--- src/rtl/xv_pkg.sv ---
// Shared Xosera video definitions: SCANLINE status layout, frame counter type
// and the default 640x480 mode timing used as parameter defaults.
package xv_pkg;

  // SCANLINE status word layout
  localparam int unsigned SCANLINE_VBLANK_BIT = 15;
  localparam int unsigned SCANLINE_HBLANK_BIT = 14;
  localparam int unsigned SCANLINE_V_W        = 11;

  typedef logic [7:0]  frame_count_t;
  typedef logic [15:0] scanline_t;

  // Default mode: 640x480 @ 60 Hz, 25.175 MHz pixel clock
  localparam int unsigned MODE_VISIBLE_WIDTH   = 640;
  localparam int unsigned MODE_VISIBLE_HEIGHT  = 480;
  localparam int unsigned MODE_H_FRONT_PORCH   = 16;
  localparam int unsigned MODE_H_SYNC_PULSE    = 96;
  localparam int unsigned MODE_H_BACK_PORCH    = 48;
  localparam int unsigned MODE_V_FRONT_PORCH   = 10;
  localparam int unsigned MODE_V_SYNC_PULSE    = 2;
  localparam int unsigned MODE_V_BACK_PORCH    = 33;
  localparam logic        MODE_H_SYNC_POLARITY = 1'b0;
  localparam logic        MODE_V_SYNC_POLARITY = 1'b0;
  localparam int unsigned MODE_COORD_W         = 11;

  // Total positions along one axis (visible + porches + sync)
  function automatic int unsigned axis_total(input int unsigned vis, input int unsigned fp,
                                             input int unsigned sync, input int unsigned bp);
    return vis + fp + sync + bp;
  endfunction

endpackage

--- src/rtl/video_axis_cnt.sv ---
// One raster axis: wrapping position counter with registered blank/sync/last
// flags decoded from the next-state count, so flags line up with count.
module video_axis_cnt
  import xv_pkg::*;
#(
  parameter int unsigned VISIBLE = MODE_VISIBLE_WIDTH,
  parameter int unsigned FP      = MODE_H_FRONT_PORCH,
  parameter int unsigned SYNC    = MODE_H_SYNC_PULSE,
  parameter int unsigned BP      = MODE_H_BACK_PORCH,
  parameter logic        POL     = MODE_H_SYNC_POLARITY,
  parameter int unsigned W       = MODE_COORD_W
) (
  input  logic         clk,
  input  logic         reset_n,
  input  logic         advance,
  input  logic         restart,
  output logic [W-1:0] count,
  output logic [W-1:0] count_next,
  output logic         blank,
  output logic         blank_next,
  output logic         sync,
  output logic         last,
  output logic         last_next
);

  localparam int unsigned Total     = axis_total(VISIBLE, FP, SYNC, BP);
  localparam int unsigned SyncStart = VISIBLE + FP;
  localparam int unsigned SyncEnd   = VISIBLE + FP + SYNC;
  localparam logic [W-1:0] LastPos  = W'(Total - 1);

  logic [W-1:0] count_q, count_d;
  logic         blank_q, blank_d;
  logic         sync_q, sync_d;
  logic         last_q, last_d;
  logic [31:0]  next_ext;

  // Next position: restart parks on the last position, otherwise step and wrap
  always_comb begin
    count_d = count_q;
    if (restart) begin
      count_d = LastPos;
    end else if (advance) begin
      count_d = last_q ? '0 : count_q + W'(1);
    end
  end

  // Flags decoded from the next position so they register alongside it
  always_comb begin
    next_ext = 32'(count_d);
    blank_d  = next_ext >= VISIBLE;
    sync_d   = (next_ext >= SyncStart && next_ext < SyncEnd) ? POL : ~POL;
    last_d   = next_ext == Total - 1;
  end

  // Axis state; reset parks on the last position with sync inactive
  always_ff @(posedge clk or negedge reset_n) begin
    if (!reset_n) begin
      count_q <= LastPos;
      blank_q <= 1'b1;
      sync_q  <= ~POL;
      last_q  <= 1'b1;
    end else begin
      count_q <= count_d;
      blank_q <= blank_d;
      sync_q  <= sync_d;
      last_q  <= last_d;
    end
  end

  assign count      = count_q;
  assign count_next = count_d;
  assign blank      = blank_q;
  assign blank_next = blank_d;
  assign sync       = sync_q;
  assign last       = last_q;
  assign last_next  = last_d;

endmodule

--- src/rtl/video_timing_gen.sv ---
// Parametrised raster timing generator: H/V coordinates, sync/blank/visible
// flags, line/frame strobes, frame counter and SCANLINE status word.
// Optional line-compare interrupt enabled by defining VTG_LINE_IRQ_EN.
module video_timing_gen
  import xv_pkg::*;
#(
  parameter int unsigned VISIBLE_WIDTH   = MODE_VISIBLE_WIDTH,
  parameter int unsigned VISIBLE_HEIGHT  = MODE_VISIBLE_HEIGHT,
  parameter int unsigned H_FRONT_PORCH   = MODE_H_FRONT_PORCH,
  parameter int unsigned H_SYNC_PULSE    = MODE_H_SYNC_PULSE,
  parameter int unsigned H_BACK_PORCH    = MODE_H_BACK_PORCH,
  parameter int unsigned V_FRONT_PORCH   = MODE_V_FRONT_PORCH,
  parameter int unsigned V_SYNC_PULSE    = MODE_V_SYNC_PULSE,
  parameter int unsigned V_BACK_PORCH    = MODE_V_BACK_PORCH,
  parameter logic        H_SYNC_POLARITY = MODE_H_SYNC_POLARITY,
  parameter logic        V_SYNC_POLARITY = MODE_V_SYNC_POLARITY,
  parameter int unsigned COORD_W         = MODE_COORD_W
) (
  input  logic               clk,
  input  logic               reset_n,
  input  logic               restart_i,
  input  logic               line_cmp_en_i,
  input  logic [COORD_W-1:0] line_cmp_i,
  output logic [COORD_W-1:0] h_count_o,
  output logic [COORD_W-1:0] v_count_o,
  output logic               visible_o,
  output logic               hblank_o,
  output logic               vblank_o,
  output logic               hsync_o,
  output logic               vsync_o,
  output logic               end_of_line_o,
  output logic               end_of_frame_o,
  output frame_count_t       frame_count_o,
  output scanline_t          scanline_o,
  output logic               line_irq_o
);

  localparam int unsigned TOTAL_WIDTH  =
      axis_total(VISIBLE_WIDTH, H_FRONT_PORCH, H_SYNC_PULSE, H_BACK_PORCH);
  localparam int unsigned TOTAL_HEIGHT =
      axis_total(VISIBLE_HEIGHT, V_FRONT_PORCH, V_SYNC_PULSE, V_BACK_PORCH);

  if ((64'd1 << COORD_W) < 64'(TOTAL_WIDTH) ||
      (64'd1 << COORD_W) < 64'(TOTAL_HEIGHT)) begin : g_coord_w_check
    $error("video_timing_gen: COORD_W too narrow for total width/height");
  end

  logic [COORD_W-1:0] h_count_next, v_count_next;
  logic               h_blank_next, v_blank_next;
  logic               h_last, h_last_next, v_last_next;
  logic               v_last_unused;

  video_axis_cnt #(
    .VISIBLE (VISIBLE_WIDTH),
    .FP      (H_FRONT_PORCH),
    .SYNC    (H_SYNC_PULSE),
    .BP      (H_BACK_PORCH),
    .POL     (H_SYNC_POLARITY),
    .W       (COORD_W)
  ) u_h_axis (
    .clk        (clk),
    .reset_n    (reset_n),
    .advance    (1'b1),
    .restart    (restart_i),
    .count      (h_count_o),
    .count_next (h_count_next),
    .blank      (hblank_o),
    .blank_next (h_blank_next),
    .sync       (hsync_o),
    .last       (h_last),
    .last_next  (h_last_next)
  );

  // Vertical axis steps when the horizontal axis sits on its last pixel
  video_axis_cnt #(
    .VISIBLE (VISIBLE_HEIGHT),
    .FP      (V_FRONT_PORCH),
    .SYNC    (V_SYNC_PULSE),
    .BP      (V_BACK_PORCH),
    .POL     (V_SYNC_POLARITY),
    .W       (COORD_W)
  ) u_v_axis (
    .clk        (clk),
    .reset_n    (reset_n),
    .advance    (h_last),
    .restart    (restart_i),
    .count      (v_count_o),
    .count_next (v_count_next),
    .blank      (vblank_o),
    .blank_next (v_blank_next),
    .sync       (vsync_o),
    .last       (v_last_unused),
    .last_next  (v_last_next)
  );

  logic         visible_q, visible_d;
  logic         eol_q, eol_d;
  logic         eof_q, eof_d;
  frame_count_t frame_q, frame_d;

  // Strobes and frame counter next state; restart masks strobes and holds the count
  always_comb begin
    visible_d = ~h_blank_next & ~v_blank_next;
    eol_d     = h_last_next & ~restart_i;
    eof_d     = eol_d & v_last_next;
    frame_d   = frame_q;
    if (eof_q && !restart_i) begin
      frame_d = frame_q + frame_count_t'(1);
    end
  end

  // Visible flag, strobes and frame counter registers
  always_ff @(posedge clk or negedge reset_n) begin
    if (!reset_n) begin
      visible_q <= 1'b0;
      eol_q     <= 1'b0;
      eof_q     <= 1'b0;
      frame_q   <= '0;
    end else begin
      visible_q <= visible_d;
      eol_q     <= eol_d;
      eof_q     <= eof_d;
      frame_q   <= frame_d;
    end
  end

  assign visible_o      = visible_q;
  assign end_of_line_o  = eol_q;
  assign end_of_frame_o = eof_q;
  assign frame_count_o  = frame_q;

`ifdef VTG_LINE_IRQ_EN
  logic irq_q, irq_d;

  // Fire on entry to hblank of the compare line; out-of-range lines never match
  always_comb begin
    irq_d = ~restart_i & line_cmp_en_i & (v_count_next == line_cmp_i) &
            (32'(h_count_next) == VISIBLE_WIDTH);
  end

  // Line-compare interrupt register
  always_ff @(posedge clk or negedge reset_n) begin
    if (!reset_n) begin
      irq_q <= 1'b0;
    end else begin
      irq_q <= irq_d;
    end
  end

  assign line_irq_o = irq_q;
`else
  logic unused_cmp;
  assign unused_cmp = ^{line_cmp_en_i, line_cmp_i, h_count_next, v_count_next};
  assign line_irq_o = 1'b0;
`endif

  // SCANLINE status word: pure wiring of registered flags and line number
  always_comb begin
    scanline_o                               = '0;
    scanline_o[SCANLINE_VBLANK_BIT]          = vblank_o;
    scanline_o[SCANLINE_HBLANK_BIT]          = hblank_o;
    scanline_o[SCANLINE_V_W-1:0]             = SCANLINE_V_W'(v_count_o);
  end

endmodule

--- config.mk ---
export PLATFORM = asap7
export DESIGN_NAME = video_timing_gen
export DESIGN_NICKNAME = d
export VERILOG_FILES = /design/src/rtl/xv_pkg.sv /design/src/rtl/video_axis_cnt.sv /design/src/rtl/video_timing_gen.sv
export SDC_FILE = /design/constraint.sdc
export NUM_CORES = 1
export LEC_CHECK = 0
export BUFFER_PORTS_ARGS = -buffer_cell BUFx4_ASAP7_75t_R
export CAP_MARGIN = 15
export CELL_PAD_IN_SITES_DETAIL_PLACEMENT = 0
export CELL_PAD_IN_SITES_GLOBAL_PLACEMENT = 1
export CORE_MARGIN = 1
export CORE_UTILIZATION = 42
export CORNER = BC
export DETAILED_ROUTE_END_ITERATION = 12
export GPL_TIMING_DRIVEN = 0
export PLACE_DENSITY_LB_ADDON = 0.3
export SYNTH_ARGS = -nofsm -noshare
export SYNTH_HDL_FRONTEND = slang
export SYNTH_HIERARCHICAL = 1
export SYNTH_MINIMUM_KEEP_SIZE = 0
export SYNTH_SLANG_ARGS = --single-unit
--- constraint.sdc ---
# times in ps, capacitances in fF
create_clock -name clk -period 274 [get_ports clk]
set_input_delay 68.5 -clock clk [delete_from_list [all_inputs] [get_ports clk]]
set_output_delay 68.5 -clock clk [all_outputs]
set_load 0.5 [all_outputs]
Yosys cells after proc, flatten, opt, wreduce, memory -nomap -nowiden
Cells that the tools add are included.
{ "totals": {"regBits": 39, "elab_cells": 40, "input_bits": 15, "out_inout_bits": 54} }
{ "op_classes": {"bitwise_logic": 6, "n_reduce_logical": 4, "n_mux": 7, "n_addsub": 3, "magnitude_cmp": 6, "eq_ne": 2} }
{ "ops": {"columns": ["op", "count"], "rows": [
  ["two-way mux 11 bit", 5],
  ["adder 11 x 1 -> 11 bit, second input constant", 2],
  ["== test 11 x 10 -> 1 bit, second input constant", 2],
  ["greater-or-equal comparator 11 x 10 -> 1 bit, second input constant", 2],
  ["greater-or-equal comparator 11 x 9 -> 1 bit, second input constant", 2],
  ["< comparator 11 x 10 -> 1 bit, second input constant", 1],
  ["< comparator 11 x 9 -> 1 bit, second input constant", 1],
  ["adder 8 x 1 -> 8 bit, second input constant", 1],
  ["AND 1 bit", 3],
  ["logical AND 1 bit", 3],
  ["NOT 1 bit", 3],
  ["two-way mux 1 bit", 2],
  ["logical NOT 1 bit", 1]
]} }

Depth between registers and ports, before layout
Gate-level depths: netlist of the first run.
{ "logic_depth": {"ltp_word": 7, "ltp_mapped": 11, "mapped_depth_nobuf": 9} }

By module
The synthesis of the first run kept the hierarchy.
{ "modules_own_cells": {"columns": ["mod", "cells_per_inst", "area_per_inst_um2", "instances", "seq_area_each_um2"], "rows": [
  ["video_axis_cnt (u_v_axis)", 90, 12.218, 1, 5.307],
  ["video_axis_cnt (u_h_axis)", 90, 12.203, 1, 5.307],
  ["video_timing_gen", 61, 8.369, 1, 4.170]
]} }

Least setup slack after synthesis of the first run
No wires, ideal clock.
{ "synth_timing": {"path_type": "reg-to-reg", "startpoint": "register u_h_axis.last_q (netlist: u_h_axis/last)", "endpoint": "register eof_q (netlist: end_of_frame_o)", "path_stages_with_launch": 11, "setup_slack_ps": 13.1, "period_less_slack_ps": 260.9, "arrival_ps": 246.0, "n_path_buf": 2, "setup_time_ps": 14.8, "required_time_ps": 259.2, "cell_sequence": "DFFASRHQNx1 > BUFx2 > INVx1 > INVx1 > BUFx2 > OR5x1 > XNOR2x2 > OR2x2 > AND5x1 > OA211x2 > AND3x1"} }
{ "synth_between": {"word_cells_on_any_way": 8, "classes_between": "eq/ne (2); mux (4); bitwise (2)"} }
{ "synth_rtl": {"columns": ["element", "line", "rtl"], "rows": [
  ["start: declaration", "video_axis_cnt.sv:34", "logic last_q, last_d;"],
  ["start signal: assignment", "video_axis_cnt.sv:66", "last_q <= last_d;"],
  ["two-way mux 11 bit", "video_axis_cnt.sv:42", "end else if (advance) begin"],
  ["two-way mux 11 bit", "video_axis_cnt.sv:40", "if (restart) begin"],
  ["== test 11 x 10 -> 1 bit", "video_axis_cnt.sv:52", "last_d = next_ext == Total - 1;"],
  ["named net v_last_next", "video_timing_gen.sv:50", "logic h_last, h_last_next, v_last_next;"],
  ["AND 1 bit", "video_timing_gen.sv:105", "eof_d = eol_d & v_last_next;"],
  ["named net eof_d", "video_timing_gen.sv:98", "logic eof_q, eof_d;"],
  ["end signal: assignment", "video_timing_gen.sv:122", "eof_q <= eof_d;"],
  ["end: declaration", "video_timing_gen.sv:98", null]
]} }
The timed path passes the listed nets, and every way through them passes these cells.
A chain may end at the register's enable or synchronous reset.

Worst setup path in the final report of the first run
{ "layout_timing": {"startpoint": "register u_h_axis.last_q (netlist: u_h_axis/last)", "endpoint": "register eof_q (netlist: end_of_frame_o)"} }
{ "layout_between": {"word_cells_on_any_way": 8, "classes_between": "eq/ne (2); mux (4); bitwise (2)"} }
{ "layout_rtl": {"columns": ["element", "line", "rtl"], "rows": [
  ["two-way mux 11 bit", "video_axis_cnt.sv:42", null],
  ["two-way mux 11 bit", "video_axis_cnt.sv:40", null],
  ["named net v_count_next[3]", "video_timing_gen.sv:48", "logic [COORD_W-1:0] h_count_next, v_count_next;"],
  ["== test 11 x 10 -> 1 bit", "video_axis_cnt.sv:52", null],
  ["named net v_last_next", "video_timing_gen.sv:50", null],
  ["AND 1 bit", "video_timing_gen.sv:105", null],
  ["named net eof_d", "video_timing_gen.sv:98", null]
]} }
The timed path passes the listed nets, and every way through them passes these cells.

==> flow_metrics.tcl, run 1 <==
set metrics [dict create \
    status "finished clean" \
    hold_buffers 0 \
    seq_power_share 0.379 \
    async_flop_share 1.00 \
    synth_area_um2 32.8 \
    wl_m2_um 218 \
    dp_hpwl_um 464 \
    synth_top_area_share 0.451 \
    clk_pin_slew_ps 29 \
    drt_wl_total_um 586 \
    cts_sinks 39 \
    ys_types 35 \
    leakage_nw 25.5 \
    core_um2 76.0 \
    peakVddDrop_mv 4.45 \
    place_area_um2 41.7 \
    slew_headroom 0.725 \
    final_nets 355 \
    die_w_um 10.8 \
    rrSetupSlack_ps 11 \
    cts_made_buffers 5 \
    rows 32 \
    dp_slack_ps -4.47 \
    die-area_um2 117 \
    switching_power_uw 226 \
    htree_levels 2 \
    drtAntennaViolNets 0 \
    setup_ws_ps 10.9 \
    wl_m4_um 46 \
    drcViolationCount 0 \
    gp_congestion 0.537 \
    critical_path.max_fanout 10 \
    r2r-start "u_h_axis/last$_DFF_PN1_" \
    wl_m3_um 294 \
    synth.area.top_cells "DFFASRHQNx1 45%, INVx1 6.0%, XNOR2x2 5.9%" \
    antennaDiodeCount 0 \
    synthFlopType "DFFASRHQNx1" \
    num-fill-cells 447 \
    grt_pass1_vias 2181 \
    die_h_um 10.8 \
    synthCells 241 \
    area_delta_synth_final_pct 29.7 \
    start_kind "flip-flop" \
    ys_warn_count 34 \
    rsz0062_at_grt "no" \
    grt.overflow.total 0 \
    p_sw_frac 0.339 \
    wl_per_cell_um 1.45 \
    viasPerCell 5.67 \
    grt_usage 0.0622 \
    r2r_end "end_of_frame_o$_DFF_PN0_" \
    synth_common_cells "45 x INVx1, 39 x DFFASRHQNx1, 23 x BUFx2, 12 x XNOR2x2" \
    timing.setup.tns_ps 0 \
    start_util 0.431 \
    synth.most_common_cell "INVx1" \
    p_per_area_nw_per_um2 15700 \
    combPwrFrac 0.422 \
    grt_pass1_wl_um 975 \
    setup_viol 0 \
    p_clk_frac 0.199 \
    numPortBuffers 52 \
    fin_crit_sh 0.960 \
    hold_class "primary input to async pin" \
    boundaryPins 69 \
    drive_gt1_frac 0.399 \
    yosysSeqAreaShare 0.451 \
    grt_max_degree 40 \
    clock_latency_ps 40 \
    slew_viol_final 0 \
    r2r.worst_path.cells 10 \
    first_iter_violations 118 \
    p_int_uw 440 \
    cp-end-kind "flip-flop" \
    dr.pass1.iters 3 \
    ys_seq_elements 39 \
    period_minus_slack_ps 263 \
    root_buffer "BUFx2" \
    clock_skew_ps 4.01 \
    crit_arrival_ps 291 \
    synth_area_leader_cell "DFFASRHQNx1" \
    worst_pin_slew_ps 87.9 \
    hold_violations 0 \
    cts_tree "built" \
    clockBufferDepth 2 \
    postLayoutCellArea_um2 42.5 \
    maxCapViolations 0 \
    max_freq_mhz 3800 \
    via_count 2295 \
    cp.required_ps 302 \
    syn_avg_cell_area_um2 0.136 \
    critPathKind "flip-flop to flip-flop" \
]
==> area by class of cell <==
cell class,count,area [um2],share of cell area
buffer,27,2.22,0.0521
sequential,39,14.8,0.348
tie,44,1.92,0.0453
clock inverter,2,0.175,0.00411
clock buffer,6,0.598,0.0141
tap,64,1.87,0.0439
timing repair buffer,52,5.31,0.125
inverter,49,2.23,0.0525
multi-input combinational,122,13.4,0.316
==> timing repair <==
item / 4_1_cts / 5_1_grt
endpoints found under the hold margin: 0 / 0
gates resized for setup: 1 / 2
setup buffers: 0 / 0
setup endpoints to repair: 2 / 2
==> worst max-delay path by stage <==
stage / slack [ps] / startpoint / to / cells past startpoint
6_report: 11 / u_h_axis/last$_DFF_PN1_ / end_of_frame_o$_DFF_PN0_ / 10
4_1_cts: 2 / u_h_axis/last$_DFF_PN1_ / end_of_frame_o$_DFF_PN0_ / 10
2_1_floorplan: 13 / u_h_axis/last$_DFF_PN1_ / end_of_frame_o$_DFF_PN0_ / 10
5_1_grt: 2 / u_h_axis/last$_DFF_PN1_ / end_of_frame_o$_DFF_PN0_ / 10
3_3_place_gp: -2 / u_h_axis/last$_DFF_PN1_ / end_of_frame_o$_DFF_PN0_ / 10
3_5_place_dp: -4 / u_h_axis/last$_DFF_PN1_ / end_of_frame_o$_DFF_PN0_ / 10
==> sequential cells by signal, indices dropped and copies added (netlist names) <==
name	flops
u_v_axis/count	11
u_h_axis/sync	1
u_v_axis/blank	1
visible_o	1
end_of_frame_o	1
u_v_axis/sync	1
u_h_axis/count	11
u_h_axis/blank	1
u_h_axis/last	1
frame_count_o	8
end_of_line_o	1
u_v_axis/last	1
==> worst max-delay path: stages, from the launching register on <==
cell and delay (ps):
DFFASRHQNx1 43, BUFx3 21, INVx3 13, INVx1 10, BUFx2 24, OR3x4 36
XNOR2x2 24, AO21x1 17, AND4x1 23, OA211x2 22, AND3x1 18
==> cell families (layout without fill, tap and decap cells) <==
group	count (synthesis)	in the layout	share of synthesized area
compound gates	24	24	0.0751
xor+xnor	20	20	0.101
buf+inv	76	136	0.134
flops	39	39	0.451
other cells	4	44	0.00534
simple gates	78	78	0.233
==> per-layer routing <==
metal / vias to the layer above / GRT usage / share of wire
M6: 0 / 0 / 0
M3: 117 / 0.125 / 0.50
M5: 0 / 0.0247 / 0.044
M7: - / 0 / 0
M4: 37 / 0.0244 / 0.078
M1: 897 / - / -
M2: 1244 / 0.130 / 0.37
==> layout by cell type, fill, tap and decap left out, drive strengths merged, types with 2 or more instances in the layout <==
cell type	count
NAND2	5
AND4	4
AND2	7
OR5	7
INV	51
AO221	2
NOR2	8
AO21	12
TIELO	4
TIEHI	40
OR2	9
AND3	9
DFFASRHQN	39
OR4	10
OA21	4
XNOR2	19
AND5	3
OAI21	3
BUF	85
OA211	2
OR3	15
==> metrics by stage <==
stage	util	std cells	total power [mW]	hold slack [ps]
6_report	0.559	405	0.666	39.7
5_1_grt	0.559	405	0.691	37.5
4_1_cts	0.559	405	0.669	39.8
3_5_place_dp	0.549	397	0.539	43.1
3_3_place_gp	0.549	397	0.536	41.6
2_1_floorplan	-	281	0.442	40.9
==> power by group through the flow <==
stage | logic [mW] | registers, mW | clock network (mW)
5_1_grt | 0.295 | 0.255 | 0.141
3_5_place_dp | 0.281 | 0.258 | 0
4_1_cts | 0.282 | 0.253 | 0.134
3_3_place_gp | 0.279 | 0.257 | 0
6_report | 0.281 | 0.253 | 0.133
2_1_floorplan | 0.188 | 0.253 | 0
(Power assumes the default switching activity.)
==> run 2, diff against run 1 <==
--- a/config.mk
+++ b/config.mk
@@ -5,12 +5,13 @@
 export SDC_FILE = /design/constraint.sdc
 export NUM_CORES = 1
 export LEC_CHECK = 0
+export ABC_AREA = 1
 export BUFFER_PORTS_ARGS = -buffer_cell BUFx4_ASAP7_75t_R
 export CAP_MARGIN = 15
 export CELL_PAD_IN_SITES_DETAIL_PLACEMENT = 0
 export CELL_PAD_IN_SITES_GLOBAL_PLACEMENT = 1
 export CORE_MARGIN = 1
-export CORE_UTILIZATION = 42
+export CORE_UTILIZATION = 44
 export CORNER = BC
 export DETAILED_ROUTE_END_ITERATION = 12
 export GPL_TIMING_DRIVEN = 0
==> flow_metrics.tcl, run 2 <==
set metrics [dict create \
    critical_path.max_fanout 7 \
    drt_wl_total_um 691 \
    synthFlopType "DFFASRHQNx1" \
    first_iter_violations 43 \
    via_count 2668 \
    numPortBuffers 52 \
    yosysSeqAreaShare 0.347 \
    ys_seq_elements 39 \
    slew_viol_final 0 \
    setup_viol 0 \
    dp_hpwl_um 578 \
    cts_tree "built" \
    die-area_um2 140 \
    timing.setup.tns_ps 0 \
    grt_max_degree 40 \
    drtAntennaViolNets 0 \
    hold_buffers 0 \
    r2r_end "end_of_frame_o$_DFF_PN0_" \
    antennaDiodeCount 0 \
    ys_warn_count 34 \
    cp-end-kind "flip-flop" \
    cts_sinks 39 \
    dpl.cell_count 483 \
    critPathKind "flip-flop to flip-flop" \
    slew_headroom 0.647 \
    p_per_area_nw_per_um2 16300 \
    htree_levels 2 \
    root_buffer "BUFx2" \
    synthCells 319 \
    synth_compound_area_frac 0.145 \
    status "finished clean" \
    gp_congestion 0.535 \
    grt_pass1_vias 2590 \
    synthAdderAreaFrac 0 \
    core_um2 95.0 \
    start_util 0.449 \
    rows 36 \
    final_nets 433 \
    synth_simple_gate_area_frac 0.371 \
    synth.most_common_cell "INVx1" \
    grt_pass1_wl_um 1160 \
    max_freq_mhz 4040 \
    cts_setup_buffers 0 \
    synth_comb_area_leader "simple AND/OR/NAND/NOR gates" \
    rsz0062_at_grt "no" \
    peakVddDrop_mv 3.99 \
    grt_usage 0.0645 \
    final_cell_mix "52 x BUFx4, 47 x INVx1, 40 x TIEHIx1" \
    synth.area.top_cells "DFFASRHQNx1 35%, OAI21x1 8.5%, NOR2x2 7.5%" \
    r2r-start "u_h_axis/last$_DFF_PN1_" \
    slowest_delay_ps 57 \
    rrSetupSlack_ps 27 \
    dr.pass1.iters 3 \
    drcViolationCount 0 \
    grt.overflow.total 0 \
    synth_area_um2 42.6 \
    fin_crit_sh 0.903 \
    cts_resized 0 \
    cts_made_buffers 5 \
    period_minus_slack_ps 247 \
    synth_area_leader_cell "DFFASRHQNx1" \
    synthXorXnorAreaFrac 0.0150 \
    clockBufferDepth 2 \
    cp.required_ps 300 \
    hold_class "primary input to async pin" \
    drive_gt1_frac 0.368 \
    synth_top_area_share 0.347 \
    start_kind "flip-flop" \
    wl_per_cell_um 1.41 \
    worst_path_max_delay_cell "DFFASRHQNx1" \
    crit_arrival_ps 273 \
    r2r.worst_path.cells 11 \
    syn_avg_cell_area_um2 0.134 \
    finalNonFillerCells 491 \
    area_delta_synth_final_pct 23.5 \
    hold_violations 0 \
    layout_commonest_cell "BUFx4" \
    maxCapViolations 0 \
    ys_types 27 \
    clock_skew_ps 4.69 \
    synth_common_cells "47 x INVx1, 39 x DFFASRHQNx1, 32 x NOR2x1, 31 x NAND2x1, 31 x OAI21x1" \
    viasPerCell 5.43 \
    worst_pin_slew_ps 113 \
    die_h_um 11.8 \
    crit_path_cell_trace "INVx1 > BUFx6f > NAND2x2 > NAND2x2 > INVx8 > OAI21x1 > NOR2x2 > NOR2x1 > OAI21x1 > NOR3x1 > AND3x1" \
    boundaryPins 69 \
    leakage_nw 30.2 \
    clock_latency_ps 40 \
    async_flop_share 1.00 \
    clk_pin_slew_ps 29 \
    die_w_um 11.8 \
]
run 2: cell count changes after synthesis, sizes merged, moves of 8 or more:
cell and change:
NOR2 +46, NAND2 +42, OAI21 +28, XNOR2 -19, AOI21 +18, OR3 -15, INV +13, NOR3 +11
OR4 -10, AO21 -9, OR2 -9, NAND3 +8
run 2: layout make-up:
class                      instances  area [um2]
buffer                            23        1.88
tie                               44        1.92
inverter                          62        3.13
clock inverter                     1      0.0729
timing repair buffer              52        5.31
fill                             567        42.4
sequential                        39        14.8
multi-input combinational        191        22.7
clock buffer                       7       0.773
tap                               72        2.10
run 2: how the worst max path moves through the flow:
stage	endpoint	depth (start not counted)	slack (ps)	startpoint
global route	end_of_frame_o$_DFF_PN0_	11	20	u_h_axis/last$_DFF_PN1_
detailed placement	end_of_frame_o$_DFF_PN0_	10	16	restart_i
global placement	end_of_frame_o$_DFF_PN0_	10	16	restart_i
finish	end_of_frame_o$_DFF_PN0_	11	27	u_h_axis/last$_DFF_PN1_
CTS	end_of_frame_o$_DFF_PN0_	11	31	u_h_axis/last$_DFF_PN1_
floorplan	end_of_frame_o$_DFF_PN0_	11	53	u_h_axis/count[0]$_DFF_PN1_
run 2: power by group:
group	switching, mW	internal, mW	leakage (nW)
Clock	0.0754	0.0680	0.647
Sequential	0.0504	0.228	4.44
Combinational	0.242	0.195	25.1
run 2: kinds of logic after synthesis:
family,Yosys count
and+or+nand+nor,133
buffers and inverters,85
AOI/OAI and AO/OA,54
DFF,39
xor gates and xnor gates,4
other,4
run 2: metrics by stage:
step | area [um2] | power (mW) | setup WS [ps] | utilization | hold WS [ps]
detailed placement | 51.8 | 0.725 | 15.7 | 0.545 | 44.7
floorplan | 44.4 | 0.607 | 53.1 | - | 41.9
global placement | 51.8 | 0.722 | 15.8 | 0.545 | 44.4
global route | 52.6 | 0.892 | 19.5 | 0.554 | 36.7
finish | 52.6 | 0.859 | 26.6 | 0.554 | 30.2
CTS | 52.6 | 0.867 | 30.9 | 0.554 | 38.2
run 2: critical path: cells and delay by family (launching register included):
kind                   cells  cell delay [ps]
AND/OR/NAND/NOR            6               97
AO/OA/AOI/OAI              2               21
flip-flops                 1               57
buffers and inverters      3               51
run 2: routing by layer:
layer,GRT usage,vias to the layer above,wire length [um]
M5,0.0214,0,32
M4,0.0206,33,54
M7,0,-,0
M1,-,1094,-
M6,0,0,0
M3,0.134,98,352
M2,0.139,1443,251
==> run 3, diff against run 2 <==
--- a/config.mk
+++ b/config.mk
@@ -15,7 +15,7 @@
 export CORNER = BC
 export DETAILED_ROUTE_END_ITERATION = 12
 export GPL_TIMING_DRIVEN = 0
-export PLACE_DENSITY_LB_ADDON = 0.3
+export PLACE_DENSITY_LB_ADDON = 0.08
 export SYNTH_ARGS = -nofsm -noshare
 export SYNTH_HDL_FRONTEND = slang
 export SYNTH_HIERARCHICAL = 1
==> flow_metrics.tcl, run 3 (synthesis gave the netlist of run 2 again) <==
set metrics [dict create \
    p_int_uw 456 \
    final_cell_mix "52 x BUFx4, 47 x INVx1, 40 x TIEHIx1" \
    combPwrFrac 0.531 \
    rows 36 \
    slew_headroom 0.732 \
    worst_path_max_delay_cell "DFFASRHQNx1" \
    clk_pin_slew_ps 27 \
    cts_setup_buffers 0 \
    dp_hpwl_um 572 \
    critical_path.max_fanout 7 \
    drcViolationCount 0 \
    period_minus_slack_ps 239 \
    slew_viol_final 0 \
    htree_levels 2 \
    grt_util_m4 0.0218 \
    drt_wl_total_um 681 \
    regArea_um2 14.8 \
    leakage_nw 29.9 \
    cts_sinks 39 \
    setup_viol 0 \
    dr.pass1.iters 3 \
    status "finished clean" \
    die-area_um2 140 \
    hold_violations 0 \
    p_per_area_nw_per_um2 15700 \
    critPathKind "flip-flop to flip-flop" \
    area_delta_synth_final_pct 22.8 \
    boundaryPins 69 \
    cts_tree "built" \
    clock_latency_ps 40 \
    p_sw_frac 0.445 \
    dp_slack_ps 15.2 \
    fin_crit_sh 0.874 \
    p_clk_frac 0.132 \
    postLayoutCellArea_um2 52.4 \
    cts_made_buffers 5 \
    die_h_um 11.8 \
    final_nets 433 \
    cp.required_ps 303 \
    via_count 2619 \
    seq_power_share 0.338 \
    viasPerCell 5.33 \
    crit_arrival_ps 269 \
    hold_slack_ps 38.3 \
    utilization 0.551 \
    worst_pin_slew_ps 85.6 \
    hold_class "primary input to async pin" \
    start_util 0.449 \
    wl_per_cell_um 1.39 \
    antennaDiodeCount 0 \
    grt_usage 0.0643 \
    start_kind "flip-flop" \
    drtAntennaViolNets 0 \
    numPortBuffers 52 \
    peakVddDrop_mv 6.27 \
    grt_use_m2 0.139 \
    timing.setup.tns_ps 0 \
    first_iter_violations 29 \
    core_um2 95.0 \
    clock_skew_ps 3.18 \
    multi_input_area_um2 22.7 \
    r2r.worst_path.cells 11 \
    drive_gt1_frac 0.368 \
    layout_commonest_cell "BUFx4" \
    startpoint "u_h_axis/last$_DFF_PN1_" \
    hold_buffers 0 \
    place_area_um2 51.8 \
    crit_path_cell_trace "INVx1 > BUFx6f > NAND2x2 > NAND2x2 > INVx8 > OAI21x1 > NOR2x2 > NOR2x1 > OAI21x1 > NOR3x1 > AND3x1" \
    cts_resized 0 \
    cp-end-kind "flip-flop" \
    maxCapViolations 0 \
    clockBufferDepth 2 \
    num-fill-cells 575 \
    grt.overflow.total 0 \
    setup_ws_ps 34.6 \
    r2r-start "u_h_axis/last$_DFF_PN1_" \
    die_w_um 11.8 \
    grt_max_degree 40 \
    grt-busiest-layer "M2" \
    switching_power_uw 366 \
    grt_pass1_wl_um 1150 \
    gp_congestion 0.528 \
    grt_use_m3 0.131 \
    max_freq_mhz 4180 \
    slowest_delay_ps 56 \
    rsz0062_at_grt "no" \
    root_buffer "BUFx2" \
    grt_pass1_vias 2508 \
]
-- run 3: cell count changes in the layout (fill, tap and decap cells not counted), sizes merged --
cell,change
BUF,-1
INV,+1
-- run 3: per-stage QoR --
| step | total power, mW | std cells |
|---|---|---|
| floorplan | 0.607 | 359 |
| global placement | 0.722 | 483 |
| detailed placement | 0.724 | 483 |
| CTS | 0.831 | 491 |
| global route | 0.857 | 491 |
| finish | 0.822 | 491 |
-- run 3: layout make-up --
class,instances,area share
Timing Repair Buffer,52,0.101
Sequential cell,39,0.282
Buffer,23,0.0359
Inverter,62,0.0599
Tap cell,72,0.0401
Multi-Input combinational cell,191,0.433
Clock buffer,6,0.00835
Tie cell,44,0.0367
Clock inverter,2,0.00278
-- run 3: worst max-delay path: cells and delay by family, from the launching register on --
| kind | cells | cell delay (ps) |
|---|---|---|
| AO/OA/AOI/OAI | 2 | 20 |
| AND/OR/NAND/NOR | 6 | 97 |
| flip-flops | 1 | 56 |
| buffers and inverters | 3 | 50 |
-- run 3: worst paths after layout --
| check | to | slack [ps] |
|---|---|---|
| worst max-delay path | end_of_frame_o$_DFF_PN0_ | 35 |
| worst min-delay path | u_h_axis/count[5]$_DFF_PN0_ | 38 |
| worst max register to register | end_of_frame_o$_DFF_PN0_ | 35 |
| worst min register to register | frame_count_o[6]$_DFFE_PN0P_ | 44 |
| max in group asynchronous | u_v_axis/count[3]$_DFF_PN1_ | 188 |
| min in group clk | frame_count_o[6]$_DFFE_PN0P_ | 44 |
-- run 3: routing by layer --
metal	vias up	wire, um	part of all wire
M6	0	0	0
M7	-	0	0
M4	34	48	0.070
M1	1094	-	-
M3	86	336	0.49
M5	0	30	0.044
M2	1405	265	0.39
-- run 3: power groups by stage --
stage | combinational (mW) | clock, mW | sequential (mW)
2_1_floorplan | 0.327 | 0 | 0.280
3_3_place_gp | 0.439 | 0 | 0.284
3_5_place_dp | 0.440 | 0 | 0.284
4_1_cts | 0.441 | 0.111 | 0.279
5_1_grt | 0.459 | 0.116 | 0.282
6_report | 0.436 | 0.108 | 0.278
